### src/rtl/ltoh_buf.sv
// ltoh_buf: samples slow wclk in the fast rclk domain, captures din on wclk
// edges into a show-ahead FIFO drained by valid/ready. Option: LTOH_DUAL_EDGE_EN
module ltoh_buf #(
  parameter int DATA_WIDTH  = 32,
  parameter int DEPTH       = 8,
  parameter int ADD_WIDTH   = 3,
  parameter int SYNC_STAGES = 2
) (
  input  logic                  rclk,
  input  logic                  rst_n,
  input  logic                  wclk,
  input  logic [DATA_WIDTH-1:0] din,
  output logic [DATA_WIDTH-1:0] dout,
  output logic                  dout_valid,
  input  logic                  dout_ready,
  output logic                  pe,
  output logic                  full,
  output logic                  empty,
  output logic [ADD_WIDTH:0]    count,
  output logic                  ovf,
  input  logic                  ovf_clr
);

  localparam int ARM_MAX = SYNC_STAGES + 1;
  localparam int ARM_W   = $clog2(ARM_MAX + 1);
  localparam logic [ADD_WIDTH:0] CNT_FULL = (ADD_WIDTH+1)'(DEPTH);
  localparam logic [ARM_W-1:0]   ARM_TOP  = ARM_W'(ARM_MAX);

  logic [SYNC_STAGES-1:0] sync_q;
  logic                   h_q;
  logic                   s;
  logic [ARM_W-1:0]       arm_q;
  logic                   armed;
  logic                   rise;
  logic                   cap;
  logic                   push;
  logic                   pop;
  logic                   push_ok;
  logic                   drop;

  logic [DATA_WIDTH-1:0]  mem [DEPTH];
  logic [ADD_WIDTH-1:0]   wr_ptr;
  logic [ADD_WIDTH-1:0]   rd_ptr;

  assign s     = sync_q[SYNC_STAGES-1];
  assign rise  = s & ~h_q;
  assign armed = (arm_q == ARM_TOP);

`ifdef LTOH_DUAL_EDGE_EN
  assign cap = s ^ h_q;
`else
  assign cap = rise;
`endif

  assign pe      = rise & armed;
  assign push    = cap & armed;
  assign pop     = dout_valid & dout_ready;
  assign push_ok = push & (~full | pop);
  assign drop    = push & full & ~pop;

  assign empty      = (count == '0);
  assign full       = (count == CNT_FULL);
  assign dout_valid = ~empty;
  assign dout       = empty ? '0 : mem[rd_ptr];

  // wclk synchroniser, edge history and start-up arming counter
  always_ff @(posedge rclk) begin
    if (!rst_n) begin
      sync_q <= '0;
      h_q    <= 1'b0;
      arm_q  <= '0;
    end else begin
      sync_q <= {sync_q[SYNC_STAGES-2:0], wclk};
      h_q    <= s;
      if (!armed) arm_q <= arm_q + ARM_W'(1);
    end
  end

  // FIFO storage; left unreset, only count decides what is visible
  always_ff @(posedge rclk) begin
    if (push_ok) mem[wr_ptr] <= din;
  end

  // FIFO pointers, occupancy and sticky overflow flag
  always_ff @(posedge rclk) begin
    if (!rst_n) begin
      wr_ptr <= '0;
      rd_ptr <= '0;
      count  <= '0;
      ovf    <= 1'b0;
    end else begin
      if (push_ok) wr_ptr <= wr_ptr + ADD_WIDTH'(1);
      if (pop)     rd_ptr <= rd_ptr + ADD_WIDTH'(1);
      unique case ({push_ok, pop})
        2'b10:   count <= count + (ADD_WIDTH+1)'(1);
        2'b01:   count <= count - (ADD_WIDTH+1)'(1);
        default: count <= count;
      endcase
      if (drop)         ovf <= 1'b1;
      else if (ovf_clr) ovf <= 1'b0;
    end
  end

endmodule
### config.mk
export PLATFORM = ihp-sg13g2
export DESIGN_NAME = ltoh_buf
export DESIGN_NICKNAME = d
export VERILOG_FILES = /design/src/rtl/ltoh_buf.sv
export SDC_FILE = /design/constraint.sdc
export NUM_CORES = 1
export LEC_CHECK = 0
export ABC_AREA = 1
export BUFFER_PORTS_ARGS = -buffer_cell sg13g2_buf_1
export CAP_MARGIN = 10
export CORE_MARGIN = 22
export CORE_UTILIZATION = 24
export CTS_CLUSTER_SIZE = 5
export DETAILED_ROUTE_END_ITERATION = 16
export PLACE_DENSITY_LB_ADDON = 0.15
export SYNTH_ARGS = -nofsm -noshare
export SYNTH_HDL_FRONTEND = slang
export SYNTH_SLANG_ARGS = --single-unit
### constraint.sdc
create_clock -name rclk -period 1.2 [get_ports rclk]
set_clock_uncertainty 0.1 [all_clocks]
set_input_delay 0.12 -clock rclk [delete_from_list [all_inputs] [get_ports rclk]]
set_output_delay 0.12 -clock rclk [all_outputs]
set_load 0.1 [all_outputs]
### ihp-sg13g2_excerpts/config.mk
# From ihp-sg13g2/config.mk (excerpt)
# The design's config.mk overrides what is set with ?=.
export DONT_USE_CELLS += \
sg13g2_lgcp_1 \
sg13g2_sighold \
sg13g2_slgcp_1 \
sg13g2_dfrbp_2
export IO_PLACER_V ?= Metal2
export IO_PLACER_H ?= Metal3
export MIN_ROUTING_LAYER    ?= Metal2
export MAX_ROUTING_LAYER    ?= Metal5
### ihp-sg13g2_excerpts/tech.lef
# From ihp-sg13g2/lef/sg13g2_tech.lef (excerpt)
LAYER Metal2
  TYPE ROUTING ;
  DIRECTION VERTICAL ;
  PITCH 0.48 ;
  WIDTH 0.20 ;
END Metal2
LAYER Metal3
  TYPE ROUTING ;
  DIRECTION HORIZONTAL ;
  PITCH 0.42 ;
  WIDTH 0.20 ;
END Metal3
LAYER Metal4
  TYPE ROUTING ;
  DIRECTION VERTICAL ;
  PITCH 0.48 ;
  WIDTH 0.20 ;
END Metal4
LAYER Metal5
  TYPE ROUTING ;
  DIRECTION HORIZONTAL ;
  PITCH 0.42 ;
  WIDTH 0.20 ;
END Metal5
# From ihp-sg13g2/lef/sg13g2_stdcell.lef (excerpt)
SITE CoreSite
  CLASS CORE ;
  SIZE 0.48 BY 3.78 ;
END CoreSite
### ihp-sg13g2_excerpts/setRC.tcl
# From ihp-sg13g2/setRC.tcl (excerpt)
# Resistance in kohm and capacitance in pF, per um of wire. Final timing uses extracted values instead.
set_layer_rc -layer Metal2 -resistance 2.53519E-03 -capacitance 1.69121E-04
set_layer_rc -layer Metal3 -resistance 1.54329E-03 -capacitance 1.82832E-04
set_layer_rc -layer Metal4 -resistance 6.31424E-04 -capacitance 1.66454E-04
set_layer_rc -layer Metal5 -resistance 6.84051E-04 -capacitance 8.57431E-05
set_wire_rc -signal -resistance 2.07259E-03 -capacitance 1.73072E-04
set_wire_rc -clock -resistance 2.48603E-03 -capacitance 1.44812E-04
### ihp-sg13g2_excerpts/cells.lib
/* Excerpt of the cell library that the flow read, with its values unchanged. It holds, for a
   selection of cell families, the type with the most instances after synthesis (run 1). Some cells
   of the worst setup path after synthesis (run 1) are included. Some of that path's arcs have their
   delay table, with only the index points near the path's slews and loads. Of an arc's conditions,
   only those that set its delay on the path are kept. Further tables are examples, with their first
   few index points only. Everything else is left out. */
/* ihp-sg13g2/lib/sg13g2_stdcell_typ_1p20V_25C.lib */
library (sg13g2_stdcell_typ_1p20V_25C) {
  delay_model : table_lookup;
  capacitive_load_unit (1,pf);
  leakage_power_unit : "1pW";
  time_unit : "1ns";
  voltage_unit : "1V";
  nom_temperature : 25;
  nom_voltage : 1.2;
  operating_conditions (sg13g2_stdcell_typ_1p20V_25C) {
    process : 1;
    temperature : 25;
    voltage : 1.2;
  }
  lu_table_template (TIMING_DELAY_7x7ds1) {
    variable_1 : input_net_transition;
    variable_2 : total_output_net_capacitance;
  }
  power_lut_template (passive_POWER_7x1ds1) {
    variable_1 : input_transition_time;
  }
  cell (sg13g2_a21oi_1) {
    area : 9.072;
    cell_leakage_power : 114.477;
    pin (Y) {
      direction : "output";
      function : "!((A1*A2)+B1)";
      max_capacitance : 0.3;
    }
    pin (A1) {
      direction : "input";
      capacitance : 0.00301392;
    }
    pin (A2) {
      direction : "input";
      capacitance : 0.00304949;
    }
    pin (B1) {
      direction : "input";
      capacitance : 0.00287829;
    }
  }
  cell (sg13g2_a221oi_1) {
    area : 14.5152;
    pin (Y) {
      direction : "output";
      function : "!((A1*A2)+(B1*B2)+C1)";
      max_capacitance : 0.3;
      timing () {
        related_pin : "C1";
        timing_sense : negative_unate;
        timing_type : combinational;
        when : "(!A1 * !A2 * B1 * !B2)";
        cell_rise (TIMING_DELAY_7x7ds1) {
          index_1 ("0.3294, 0.6408, 1.263");
          index_2 ("0.0648, 0.108, 0.18");
          values ( \
            "0.66322, 0.977477, 1.50082", \
            "0.796462, 1.11776, 1.64131", \
            "1.01112, 1.37087, 1.91693" \
          );
        }
      }
    }
    pin (A1) {
      direction : "input";
      capacitance : 0.00296655;
    }
    pin (A2) {
      direction : "input";
      capacitance : 0.00300247;
    }
    pin (B1) {
      direction : "input";
      capacitance : 0.00292453;
    }
    pin (B2) {
      direction : "input";
      capacitance : 0.00302059;
    }
    pin (C1) {
      direction : "input";
      capacitance : 0.0028559;
    }
  }
  cell (sg13g2_buf_2) {
    area : 9.072;
    pin (X) {
      direction : "output";
      function : "A";
      max_capacitance : 0.6;
      timing () {
        related_pin : "A";
        timing_sense : positive_unate;
        timing_type : combinational;
        cell_rise (TIMING_DELAY_7x7ds1) {
          index_1 ("0.0186, 0.0966");
          index_2 ("0.078, 0.1296");
          values ( \
            "0.169967, 0.241918", \
            "0.20844, 0.280341" \
          );
        }
      }
    }
    pin (A) {
      direction : "input";
      capacitance : 0.00261926;
    }
  }
  cell (sg13g2_dfrbpq_1) {
    area : 48.9888;
    cell_leakage_power : 510.516;
    pin (Q) {
      direction : "output";
      function : "IQ";
      max_capacitance : 0.3;
      timing () {
        related_pin : "CLK";
        timing_sense : non_unate;
        timing_type : rising_edge;
        cell_rise (TIMING_DELAY_7x7ds1) {
          index_1 ("0.0186, 0.0966, 0.174");
          index_2 ("0.108, 0.18");
          values ( \
            "0.456284, 0.655461", \
            "0.494267, 0.693571", \
            "0.519756, 0.718981" \
          );
        }
      }
    }
    pin (CLK) {
      direction : "input";
      capacitance : 0.00276968;
      internal_power () {
        rise_power (passive_POWER_7x1ds1) {
          index_1 ("0.0186, 0.0966");
          values ( \
            "0.0110468, 0.0106605" \
          );
        }
      }
    }
    pin (D) {
      direction : "input";
      capacitance : 0.00141962;
    }
    pin (RESET_B) {
      direction : "input";
      capacitance : 0.00508666;
    }
    ff (IQ,IQN) {
      clear : "RESET_B'";
      clocked_on : "CLK";
      next_state : "D";
    }
  }
  cell (sg13g2_inv_1) {
    area : 5.4432;
    cell_leakage_power : 63.0032;
    pin (Y) {
      direction : "output";
      function : "!(A)";
      max_capacitance : 0.3;
      timing () {
        related_pin : "A";
        timing_sense : negative_unate;
        timing_type : combinational;
        cell_fall (TIMING_DELAY_7x7ds1) {
          index_1 ("0.0966, 0.174, 0.3294");
          index_2 ("0.001, 0.0234, 0.039");
          values ( \
            "0.0396842, 0.11785, 0.155482", \
            "0.0504068, 0.151895, 0.196172", \
            "0.0639681, 0.20284, 0.259958" \
          );
        }
      }
    }
    pin (A) {
      direction : "input";
      capacitance : 0.00286745;
    }
  }
  cell (sg13g2_nand2_1) {
    area : 7.2576;
    cell_leakage_power : 81.2456;
    pin (Y) {
      direction : "output";
      function : "!(A*B)";
      max_capacitance : 0.3;
    }
    pin (A) {
      direction : "input";
      capacitance : 0.00288593;
    }
    pin (B) {
      direction : "input";
      capacitance : 0.00297812;
    }
  }
  cell (sg13g2_nand3_1) {
    area : 9.072;
    pin (Y) {
      direction : "output";
      function : "!(A*B*C)";
      max_capacitance : 0.3;
      timing () {
        related_pin : "A";
        timing_sense : negative_unate;
        timing_type : combinational;
        cell_rise (TIMING_DELAY_7x7ds1) {
          index_1 ("0.0186, 0.0966");
          index_2 ("0.001, 0.0234, 0.039");
          values ( \
            "0.0256186, 0.0893872, 0.132626", \
            "0.0492942, 0.132368, 0.176997" \
          );
        }
      }
    }
    pin (A) {
      direction : "input";
      capacitance : 0.00287977;
    }
    pin (B) {
      direction : "input";
      capacitance : 0.00300949;
    }
    pin (C) {
      direction : "input";
      capacitance : 0.00297917;
    }
  }
  cell (sg13g2_o21ai_1) {
    area : 9.072;
    cell_leakage_power : 126.64;
    pin (Y) {
      direction : "output";
      function : "!((A1+A2)*B1)";
      max_capacitance : 0.3;
    }
    pin (A1) {
      direction : "input";
      capacitance : 0.00337155;
    }
    pin (A2) {
      direction : "input";
      capacitance : 0.0033406;
    }
    pin (B1) {
      direction : "input";
      capacitance : 0.00320963;
    }
  }
}
### Word-level counts from Yosys, hierarchy flattened

Memories as Yosys holds them, arrays and structs flattened. A register that Yosys moved wholly into a read port is not among the register bits.
Index checks and enable logic that the tools add are counted.

* logic and storage cells: 39
* input port bits: 37
* bits in writable memories: 256
* memories kept: 1
* output and inout bits: 41
* flip-flop bits (word level): 16

Memory list
* mem: depth 8, width 32, read ports 1, clocked after Yosys merged registers in 1, write ports 1, line 41 `logic [DATA_WIDTH-1:0] mem [DEPTH];`

* add/subtract/negate cells: 5
* equality and inequality tests: 4
* muxes and demuxes: 8
* reduce and logical (&&, ||, !) cells: 3
* bitwise operators: 11

Operator list (count)
* $mux 32: 1
* $pmux 4 s2: 1
* $add 3x1->3 const B: 2
* $and 1x1->1: 6
* $mux 3: 2
* $add 4x1->4 const B: 1
* $eq 2x2->1 const B: 2
* $eq 4x4->1 const B: 1
* $logic_not 4->1: 1
* $mux 1: 4
* $not 1->1: 4
* $reduce_bool 2->1: 2
* $sub 4x1->4 const B: 1
* $add 2x1->2 const B: 1
* $eq 2x1->1 const B: 1
* $or 1x1->1: 1

### Depth between registers and ports, before layout

Gate-level depths: netlist (run 1).

* depth in word-level cells: 7
* mapped depth: 14
* mapped depth without buffers: 11

### Worst setup path after synthesis (run 1)

Ideal clock, no wire load.

* path kind: flip-flop to output port
* start point: register count[0]
* end point: output dout[22]
* cell stages (with the launch flop): 8
* path buffers: 3
* setup slack: -1.405 ns
* data arrival time: 2.385 ns
* data required time: 0.980 ns
* path through: dfrbpq_1 buf_8 nor2_1 nand3_1 buf_2 inv_1 buf_1 a221oi_1

* longest elaborated chain between the ends: 2

Ends and longest elaborated chain
* from (decl): line 19 `output logic [ADD_WIDTH:0] count,`
* from (signal assigned): line 95 `2'b10: count <= count + (ADD_WIDTH+1)'(1);`
* from (signal assigned): line 96 `2'b01: count <= count - (ADD_WIDTH+1)'(1);`
* from (signal assigned): line 97 `default: count <= count;`
* $logic_not 4->1: line 61 `assign empty = (count == '0);`
* via empty: line 18 `output logic empty,`
* $mux 32: line 64 `assign dout = empty ? '0 : mem[rd_ptr];`
* to (decl): line 13 `output logic [DATA_WIDTH-1:0] dout,`

The timed path passes the listed nets, and every way through them passes these cells.

### Use of the excerpt's cells after synthesis (run 1)

Instances and area
* nand2_1: count 304, area of all instances 2206.3 sq um
* dfrbpq_1: count 275, area of all instances 13471.9 sq um
* o21ai_1: count 260, area of all instances 2358.7 sq um
* inv_1: count 213, area of all instances 1159.4 sq um
* a21oi_1: count 136, area of all instances 1233.8 sq um
* a221oi_1: count 32, area of all instances 464.5 sq um
* buf_2: count 32, area of all instances 290.3 sq um
* nand3_1: count 3, area of all instances 27.2 sq um
* other types (20): count 247, area of all instances 3105.0 sq um
* all cells: count 1502, area of all instances 24317.2 sq um

### Worst setup path after synthesis (run 1), arc by arc

Ideal clock, no wire load.

* path kind: flip-flop to output port
* launch clock arrival: 0.0000 ns

Arcs
* dfrbpq_1: arc CLK -> Q, transitions rise -> rise, input slew 0.0000 ns, fanout 2, output load 0.1087 pF, arc delay 0.4492 ns, output arrival 0.4492 ns
* buf_8: arc A -> X, transitions rise -> rise, input slew 0.4451 ns, fanout 6, output load 0.0239 pF, arc delay 0.1824 ns, output arrival 0.6316 ns
* nor2_1: arc A -> Y, transitions rise -> fall, input slew 0.0441 ns, fanout 1, output load 0.0028 pF, arc delay 0.0385 ns, output arrival 0.6701 ns
* nand3_1: arc A -> Y, transitions fall -> rise, input slew 0.0809 ns, fanout 1, output load 0.0027 pF, arc delay 0.0504 ns, output arrival 0.7205 ns
* buf_2: arc A -> X, transitions rise -> rise, input slew 0.0471 ns, fanout 4, output load 0.1088 pF, arc delay 0.2269 ns, output arrival 0.9474 ns
* inv_1: arc A -> Y, transitions rise -> fall, input slew 0.2293 ns, fanout 6, output load 0.0150 pF, arc delay 0.1272 ns, output arrival 1.0746 ns
* buf_1: arc A -> X, transitions fall -> fall, input slew 0.0920 ns, fanout 10, output load 0.1250 pF, arc delay 0.3665 ns, output arrival 1.4411 ns
* a221oi_1: arc C1 -> Y, transitions fall -> rise, input slew 0.3854 ns, fanout 1, output load 0.1000 pF, arc delay 0.9443 ns, output arrival 2.3854 ns

* data arrival time: 2.3854 ns
* data required time: 0.9800 ns
* setup slack: -1.4054 ns

==> summary.txt, run 1 <==
STA
  • RSZ-0062 raised after global routing: true
  • Final min period: 1.66 ns
  • Fmax: 0.602 GHz
  • Final Setup Violations: 297
  • Max-slew headroom: 86.7%
  • Final setup margin: -0.461 ns
  • Worst hold slack: 0.0449 ns
  • Least-Margin Pin Slew: about 0.33 ns
  • Max-fanout violation count: 0
  • Max Slew Vio Count: 0
  • Final Hold Fails: 0
  • Final period util: 138%

Synth
  • Synth Cell Area: 0.0243 mm²
  • Library cells used by synthesis: 28
  • Post-synthesis sequential area ratio: 55.4%
  • Synth Instances: 1502
  • Yosys warning count: 1
  • Primary flip-flop cell chosen by synthesis mapping: dfrbpq_1
  • #FFs+latches synth: 275
  • Syn_area_per_cell: 16.2 µm²

Routing
  • Via-per-instance ratio: approximately 5.1
  • Highest Signal Layer: Metal4
  • WL/cell: 25.2 µm
  • Initial drt markers: 419
  • Detailed Routing Iterations Pass 1: 4
  • Drt total wl: 52.8 mm
  • WL Metal3: 25.5 mm
  • Via count of the routed design: approximately 11000
  • DRC viols: 0
  • Metal4 WL: roughly 350 µm
  • WL Metal2: 27.0 mm
  • Routed Antenna Nets: 0

Pwr
  • Peak VDD IR: 0.0201 V
  • Total power: 37600 µW
  • Power per cell area: 1010 mW/mm²
  • Leak: between 4 and 5 µW

Hold path
  • Hold path depth: 3
  • End of the worst hold path: mem[0][14]$_DFFE_PP_
  • Tightest Hold Check Type: input pin to flop
  • Worst Hold Launch: din[14]

Place
  • DP Cell Count: 1972
  • Final HPWL DP: 38.9 mm
  • Setup WS pre-CTS: -0.325 ns
  • Port bufs: between 70 and 80
  • Dpl cell area: around 0.031 mm²
  • GP Congestion: 0.496

Die
  • Site Rows: 84
  • Die Ht: 362 µm
  • Die width: 362 µm
  • I/O pin count: 78
  • Starting density of the core: 24.1%
  • Full die area: 0.131 mm²
  • Tapcell Cnt: 0
  • Core Area: between 0.1 and 0.15 mm²

GRT
  • Vias in the first global route: 11500
  • Initial antenna violation count: 0
  • Largest net degree at the start of global routing: 9
  • GR Overflow Total: 0
  • Tot GR Track Use: 5.26%
  • First-pass GRT wire length: 79.8 mm

Setup path
  • Crit-path cells: buf_2 > buf_8 > buf_4 > buf_2 > o21ai_1 > a21oi_1 > a221oi_1 > buf_2 > buf_16
  • Setup crit end kind: output port
  • Setup CP Type: flop to output port
  • Largest delay share family, worst path: buffers and inverters
  • RR Endpoint: mem[1][26]$_DFFE_PP_
  • Reg-to-reg critical path startpoint: count[1]$_SDFFE_PN0P_
  • CP required: 0.98 ns
  • CP peak stage delay: ~0.19 ns
  • Critical path arrival: between 1 and 1.5 ns
  • CP max FO: 6
  • Levels on crit path: 9
  • Slowest cell on the critical path: dfrbpq_2
  • R2R depth: 11
  • Bufs and invs on worst path: 6
  • Reg2Reg Setup Slack: -0.25 ns
  • CP startpoint kind: flop
  • Cell mode on critical path: buf_2

Run status
  • Violated checks: negative setup slack
  • Run status: complete, but fails checks

Layout
  • Finished Cell Area: 0.0371 mm²
  • Sequential Area: 0.0135 mm²
  • Area Growth Syn to Fin: 52.6%
  • Area of the multi-input gates: 0.00914 mm²
  • Fin nets: 2123
  • Share of layout cells above drive strength 1: 29.0%
  • Non-Filler Instances: 2096
  • Fillcell total: 6358
  • Diode count: 0

Clock tree
  • # clock sinks: 275
  • CTS Buffer Depth: 3
  • CTS tree: built
  • Worst-path clk slew: ~0.020 ns
  • H-tree Lvls: 3
  • Worst skew pair latency: 0.29 ns
  • Num CTS Buffers: 64
  • Clock Tree Root: buf_16

Flow run
  • Max cap viols: 0
## flip-flops by register name, indices dropped and copies added, names as in the netlist, named ones only
| signal | cells |
|---|---|
| arm_q | 2 |
| ovf | 1 |
| rd_ptr | 3 |
| mem | 256 |
| sync_q | 2 |
| count | 4 |
| h_q | 1 |
| wr_ptr | 3 |
## area by class of cell
| class | count | share of cell area [%] |
|---|---|---|
| Tie cell | 275 | 5.38 |
| Timing Repair Buffer | 383 | 22.1 |
| Multi-Input combinational cell | 870 | 24.6 |
| Clock buffer | 76 | 8.16 |
| Inverter | 217 | 3.35 |
| Sequential cell | 275 | 36.4 |
## synth_stat cells, types with 4 or more instances
cell type	number	area, µm²
a221oi_1	32	464
inv_1	213	1160
nor2_1	10	72.6
buf_4	6	87.1
nor2_2	4	43.5
nand2_1	304	2210
buf_2	32	290
dfrbpq_1	275	13500
buf_1	84	610
a22oi_1	32	347
nor3_1	11	99.8
mux2_1	61	1110
buf_8	14	330
a21oi_1	136	1230
o21ai_1	260	2360
## placed cells by master (no fill, tap or decap), types with 107 or more instances in the layout
| master | n |
|---|---|
| inv_1 | 204 |
| tiehi | 275 |
| dfrbpq_1 | 267 |
| nand2_2 | 200 |
| buf_16 | 152 |
| nand2_1 | 107 |
| buf_8 | 113 |
| buf_1 | 117 |
| a21oi_1 | 111 |
| o21ai_1 | 260 |
## timing repair
item	in CTS	in global routing
pin swaps	28	47
hold buffers	7	0
setup buffers	24	24
setup endpoints to repair	301	304
gates cloned	0	0
resized for setup	140	132
endpoints found under the hold margin	7	0
## worst max path at each step
stage / slack [ns] / to / startpoint
final: -0.46 / dout[28] / flop
after global routing: -0.65 / dout[18] / flop
after CTS: -0.58 / dout[18] / flop
after detailed placement: -0.33 / dout[19] / flop
after global placement: -0.36 / dout[18] / flop
after floorplan: -0.62 / dout[22] / count[0]$_SDFFE_PN0P_
## worst reg2reg max path, stage delays in order (launching register included)
cell and delay (ns):
dfrbpq_2 0.18, buf_2 0.08, nor3_2 0.09, nand3b_1 0.16, and2_2 0.16, nand2_2 0.06
buf_8 0.08, nor3_2 0.04, buf_8 0.11, buf_16 0.10, buf_16 0.09, o21ai_1 0.08
## through the flow
step / util (%) / TNS (ns)
after CTS: 35.4 / -57.71
after global placement: 30.5 / -61.20
after global routing: 36.7 / -94.45
after floorplan: - / -94.32
final: 36.7 / -63.02
after detailed placement: 30.5 / -64.71
## report_power, final
part | switching, µW | internal (µW)
logic | 7840 | 6030
clock network | 3400 | 7950
registers | 115 | 12300
## routing by layer
layer   track usage (%)  vias up
Metal3             9.56       41
Metal1                -     6037
Metal4           0.0290        0
Metal5                0        -
Metal2             11.6     4625
## cell families (layout without fill, tap and decap cells)
group / after synthesis / in the layout / synth area share, %
AOI/OAI and AO/OA: 460 / 460 / 18.1
other: 1 / 275 / 0.0298
DFF: 275 / 275 / 55.4
and+or+nand+nor: 343 / 343 / 10.6
muxes: 64 / 64 / 4.80
xor gates and xnor gates: 3 / 3 / 0.179
buffers and inverters: 356 / 676 / 10.9
No activity file was read; power rests on OpenSTA's default activity.
==> inputs of run 2 (changes only) <==
==> constraint.sdc (replaced) <==
create_clock -name rclk -period 2.1 [get_ports rclk]
set_clock_uncertainty 0.1 [all_clocks]
set_input_delay 0.21 -clock rclk [delete_from_list [all_inputs] [get_ports rclk]]
set_output_delay 0.21 -clock rclk [all_outputs]
set_load 0.1 [all_outputs]
==> summary.txt, run 2 (synthesis gave the netlist of run 1 again) <==
Run status
  • Run status: completed

Clock tree
  • Worst skew pair latency: 0.29 ns
  • CTS Buffer Depth: 3
  • Num CTS Buffers: 64
  • Worst-path clk slew: approximately 0.02 ns
  • H-tree Lvls: 3
  • CTS tree: built
  • Clock Tree Root: buf_16
  • # clock sinks: 275

Die
  • Die width: approximately 360 µm
  • Core Area: between 0.1 and 0.15 mm²
  • Full die area: 0.131 mm²
  • Starting density of the core: 24.1%
  • I/O pin count: 78
  • Die Ht: 362 µm
  • Tapcell Cnt: 0
  • Site Rows: 84

Pwr
  • Power per cell area: 632 mW/mm²
  • Switching share of power: 31.1%
  • Comb power frac: between 30% and 40%
  • Sequential share of power: 36.4%
  • Int Power: 13400 µW
  • Net Sw Power: 6060 µW
  • Clk pwr share: 33.0%
  • Peak VDD IR: 0.0182 V
  • Leak: 4.57 µW

Layout
  • Largest regs: mem (256), count (4)
  • Share of layout cells above drive strength 1: 9.21%
  • Finished Cell Area: 0.0308 mm²
  • Area Growth Syn to Fin: 26.7%
  • Most common cell after layout, fill and taps aside: nand2_1
  • Max reg flops: about 260
  • Final Core Density: 30.5%
  • Largest Register: mem
  • Fin nets: ~2000
  • Diode count: 0
  • Commonest non-fill, non-tap cells in the layout: nand2_1 (303), tiehi (275), dfrbpq_1 (269)

STA
  • RSZ-0062 raised after global routing: true
  • Max-slew headroom: 82.5%
  • Final min period: 1.94 ns
  • Least-Margin Pin Slew: 0.438 ns
  • Final Hold Fails: 0
  • Final setup margin: 0.164 ns
  • Worst hold slack: 0.0563 ns
  • Max Slew Vio Count: 0
  • Fmax: 0.517 GHz
  • Final Setup Violations: 0
  • Max-fanout violation count: 0
  • Final period util: ~90%

Setup path
  • CP peak stage delay: between 0.3 and 0.4 ns
  • Critical path arrival: 1.63 ns
  • Setup crit end kind: output port
  • Bufs and invs on worst path: 4
  • CP startpoint kind: flop
  • Setup CP Type: flop to output port
  • Largest delay share family, worst path: compound AO/OA/AOI/OAI gates
  • CP required: 1.79 ns
  • Cell mode on critical path: buf_8
  • CP max FO: 8
  • Slowest cell on the critical path: a221oi_1
  • Crit-path cells: buf_8 > buf_4 > buf_2 > a21oi_1 > a22oi_1 > a221oi_1 > buf_8

Routing
  • DRC viols: 0
  • Initial drt markers: 268
  • Drt total wl: between 50 and 60 mm
  • WL/cell: 26.0 µm
  • Routed Antenna Nets: 0
  • Detailed Routing Iterations Pass 1: 4
  • Via count of the routed design: 10300
  • Via-per-instance ratio: 5.22

Place
  • Port bufs: 77
  • Final HPWL DP: 38.5 mm
  • Setup WS pre-CTS: roughly 0.060 ns
  • GP Congestion: ~0.49
  • Dpl cell area: 0.0275 mm²

Flow run
  • Max cap viols: 0

Hold path
  • Tightest Hold Check Type: input pin to flop

GRT
  • Tot GR Track Use: 5.19%
  • Largest net degree at the start of global routing: 9
  • Vias in the first global route: 10900
  • GR Overflow Total: 0
  • Initial antenna violation count: 0
  • First-pass GRT wire length: 77.9 mm
[run 2: cell count changes in the layout (fill, tap and decap cells not counted), moves of 23 or more]
cell,change
a21oi_1,+23
buf_2,-25
buf_16,-83
nand2_2,-196
nand2_1,+196
buf_1,+67
buf_8,-72
a21oi_2,-23
[run 2: stage by stage]
step                power (µW)  TNS, ns  std cells
detailed placement       13100        0       1899
global route             20200  -0.0160       1976
CTS                      19600        0       1972
finish                   19500        0       1976
global placement         13100        0       1899
floorplan                10800        0       1776
[run 2: worst paths after layout]
kind              depth (start not counted)                   end                  start  slack, ns
setup / recovery                          7               dout[1]                   flop       0.16
hold / removal                            3                  flop                  rst_n       0.06
setup reg to reg                         11  mem[4][14]$_DFFE_PP_  arm_q[0]$_SDFFE_PN0N_       0.31
hold reg to reg                           2  sync_q[1]$_SDFF_PN0_   sync_q[0]$_SDFF_PN0_       0.16
[run 2: final cells by class]
class / count / area (µm²)
repair buffers: 269 / 2940
tie cells: 275 / 2000
inverters: 217 / 1200
fillers: 6714 / 70200
flip-flops and latches: 275 / 13500
multi-input cells: 870 / 8210
clock buffers: 70 / 2980
[run 2: worst register-to-register path, stage delays in order (launching register included)]
cell	delay, ns
dfrbpq_1	0.20
nand2_2	0.06
inv_2	0.03
nand2_2	0.06
inv_2	0.03
and2_1	0.14
nand2b_2	0.10
nor3_1	0.34
buf_2	0.26
buf_1	0.20
nand2_1	0.08
o21ai_1	0.05
[run 2: metal layers]
metal | vias up | routed length [µm] | GRT usage [%]
Metal5 | - | 0 | 0
Metal4 | 0 | 257 | 0
Metal3 | 49 | 24300 | 9.05
Metal2 | 4472 | 26700 | 12.0
Metal1 | 5796 | - | -
[run 2: power by group through the flow]
stage / combinational [µW] / sequential (µW) / clock (µW)
floorplan: 3620 / 7210 / 0
global route: 6370 / 7110 / 6770
CTS: 6000 / 7090 / 6540
detailed placement: 5980 / 7130 / 0
global placement: 5980 / 7120 / 0
finish: 5940 / 7090 / 6430
[run 2: what timing repair did]
action                                  CTS  global route
setup buffers                             2             3
resized for setup                        11            41
pin swaps                                 2            14
endpoints found under the hold margin     1             1
hold buffers                              1             1
endpoints found under the setup margin   23            28
==> inputs of run 3 (changes only) <==
--- a/config.mk
+++ b/config.mk
@@ -5,7 +5,6 @@
 export SDC_FILE = /design/constraint.sdc
 export NUM_CORES = 1
 export LEC_CHECK = 0
-export ABC_AREA = 1
 export BUFFER_PORTS_ARGS = -buffer_cell sg13g2_buf_1
 export CAP_MARGIN = 10
 export CORE_MARGIN = 22
==> summary.txt, run 3 <==
Setup path
  • CP required: 1.79 ns
  • Reg-to-reg critical path startpoint: arm_q[0]$_SDFFE_PN0N_
  • CP peak stage delay: between 0.2 and 0.3 ns
  • CP startpoint kind: flop
  • Largest delay share family, worst path: buffers and inverters
  • Setup crit end kind: output port
  • R2R depth: 8
  • Bufs and invs on worst path: 2
  • Crit-path cells: buf_2 > mux4_1 > nand2_1 > a21oi_1 > buf_8
  • Reg2Reg Setup Slack: approximately 0.29 ns
  • RR Endpoint: mem[5][23]$_DFFE_PP_
  • Critical path arrival: 1.57 ns
  • Slowest cell on the critical path: buf_2
  • CP max FO: 8
  • Setup CP Type: flop to output port

Clock tree
  • Post-CTS setup buffers: 0
  • # clock sinks: 275
  • CTS Buffer Depth: 3
  • Num CTS Buffers: 64
  • Clock Tree Root: buf_16
  • H-tree Lvls: 3
  • CTS tree: built
  • Worst-path clk slew: 0.02 ns
  • Worst skew pair latency: approximately 0.28 ns

Routing
  • Detailed Routing Iterations Pass 1: 4
  • Routed Antenna Nets: 0
  • Drt total wl: between 40 and 50 mm
  • Via count of the routed design: 7244
  • Via-per-instance ratio: 5.65
  • Initial drt markers: 255
  • WL/cell: 35.6 µm
  • DRC viols: 0

GRT
  • Initial antenna violation count: 0
  • First-pass GRT wire length: 67.4 mm
  • GR Overflow Total: 0
  • Tot GR Track Use: 4.80%
  • Largest net degree at the start of global routing: 9
  • Vias in the first global route: 8327

Synth
  • Yosys warning count: 1
  • Count leader, synth: dfrbpq_1
  • Post-synth top area cell: dfrbpq_1
  • Library cells used by synthesis: 34
  • Post-synthesis sequential area ratio: 58.1%
  • Syn_area_per_cell: ~27 µm²
  • Primary flip-flop cell chosen by synthesis mapping: dfrbpq_1
  • #FFs+latches synth: around 280
  • Synth top cells by count: dfrbpq_1 (275), mux2_1 (251), mux4_1 (64)
  • Synth Instances: 868
  • Synth Cell Area: roughly 0.023 mm²
  • Dominant cells by area after synthesis: dfrbpq_1 (58%), mux2_1 (20%), mux4_1 (11%)
  • Area share of the largest cell type after synthesis: 58.1%

Pwr
  • Switching share of power: 17.0%
  • Power per cell area: 502 mW/mm²
  • Sequential share of power: between 50% and 60%
  • Int Power: 12200 µW
  • Comb power frac: 6.1%
  • Clk pwr share: between 40% and 50%
  • Peak VDD IR: roughly 0.008 V
  • Net Sw Power: 2480 µW
  • Leak: between 4 and 5 µW

STA
  • Fmax: ~0.53 GHz
  • Final Hold Fails: 0
  • Final Setup Violations: 0
  • Least-Margin Pin Slew: 0.434 ns
  • Final min period: 1.88 ns
  • Max-slew headroom: between 80% and 90%
  • RSZ-0062 raised after global routing: false
  • Max-fanout violation count: 0
  • Max Slew Vio Count: 0
  • Final period util: 89.4%
  • Final setup margin: 0.222 ns

Hold path
  • Worst Hold Launch: ovf_clr
  • Hold path depth: 4
  • Tightest Hold Check Type: input pin to flop
  • End of the worst hold path: ovf$_SDFFE_PN0P_

Place
  • Port bufs: 77
  • GP Congestion: between 0.4 and 0.5
  • Final HPWL DP: about 33 mm
  • Setup WS pre-CTS: between 0.2 and 0.3 ns
  • Dpl cell area: 0.0262 mm²

Layout
  • Finished Cell Area: 0.0292 mm²
  • Fin nets: 1321
  • Commonest non-fill, non-tap cells in the layout: dfrbpq_1 (275), tiehi (275), mux2_1 (251)
  • Largest Register: mem
  • Diode count: 0
  • Area Growth Syn to Fin: 25.8%
  • Fillcell total: 6162
  • Share of layout cells above drive strength 1: between 10% and 20%
  • Largest regs: mem (256), count (4)
  • Max reg flops: 256

Die
  • Die width: 355 µm
  • Site Rows: 82
  • Die Ht: 355 µm
  • Full die area: 0.126 mm²
  • Starting density of the core: 24.1%
  • I/O pin count: 78
  • Core Area: 0.0963 mm²
  • Tapcell Cnt: 0

Flow run
  • Max cap viols: 0

Run status
  • Run status: completed
-- run 3: area by class of cell --
cell class / count / area, µm² / area share (%)
repair buffers: 172 / 2060 / 7.05
multi-input cells: 486 / 8640 / 29.6
flip-flops and latches: 275 / 13500 / 46.2
clock buffers: 65 / 2950 / 10.1
tie cells: 275 / 2000 / 6.84
inverters: 10 / 68.9 / 0.236
-- run 3: worst max-delay path by stage --
stage                                startpoint              endpoint  slack (ns)  cells after the start
after floorplan           count[1]$_SDFFE_PN0P_              dout[22]       -0.20                      5
after global placement    arm_q[0]$_SDFFE_PN0N_  mem[5][26]$_DFFE_PP_        0.28                      8
after detailed placement  arm_q[0]$_SDFFE_PN0N_  mem[7][17]$_DFFE_PP_        0.26                      6
after CTS                 count[1]$_SDFFE_PN0P_              dout[11]        0.05                      6
after global routing      count[1]$_SDFFE_PN0P_              dout[13]        0.04                      6
final                                      flop              dout[31]        0.22                      5
-- run 3: power groups by stage --
stage | Combinational (µW) | Clock (µW) | Sequential (µW)
3_3_place_gp | 904 | 0 | 7410
6_report | 896 | 6390 | 7350
4_1_cts | 909 | 6500 | 7350
3_5_place_dp | 901 | 0 | 7410
2_1_floorplan | 622 | 0 | 7390
5_1_grt | 974 | 6730 | 7360
-- run 3: cell families after synthesis --
kind of cell / synth area share [%]
muxes: 30.7
DFF: 58.1
and+or+nand+nor: 4.34
buffers and inverters: 4.65
AOI/OAI and AO/OA: 1.80
xor gates and xnor gates: 0.438
other: 0.0313
-- run 3: repair_timing --
item / CTS / global route
endpoints found under the setup margin: 1 / 6
cloned: 0 / 0
hold buffers: 3 / 0
resized for setup: 1 / 5
endpoints found under the hold margin: 3 / 0
-- run 3: per-layer routing --
layer,track usage [%],routed length (µm)
Metal2,10.1,21900
Metal3,9.14,23800
Metal4,0,21
Metal5,0,0
-- run 3: worst reg2reg max path, delay by kind of cell, from the launching register on --
family | cells | stage delay (ns)
flip-flops | 1 | 0.20
AND/OR/NAND/NOR | 4 | 0.77
multiplexers | 1 | 0.18
buffers and inverters | 3 | 0.43
-- run 3: metrics by stage --
step	cells	total power, µW	hold WS (ns)	TNS [ns]	util [%]
floorplan	1142	8020	0.149	-1.99	-
global placement	1215	8310	0.151	0	27.2
detailed placement	1215	8310	0.152	0	27.2
CTS	1283	14800	0.00614	0	30.3
global route	1283	15100	0.0481	0	30.3
finish	1283	14600	0.0613	0	30.3
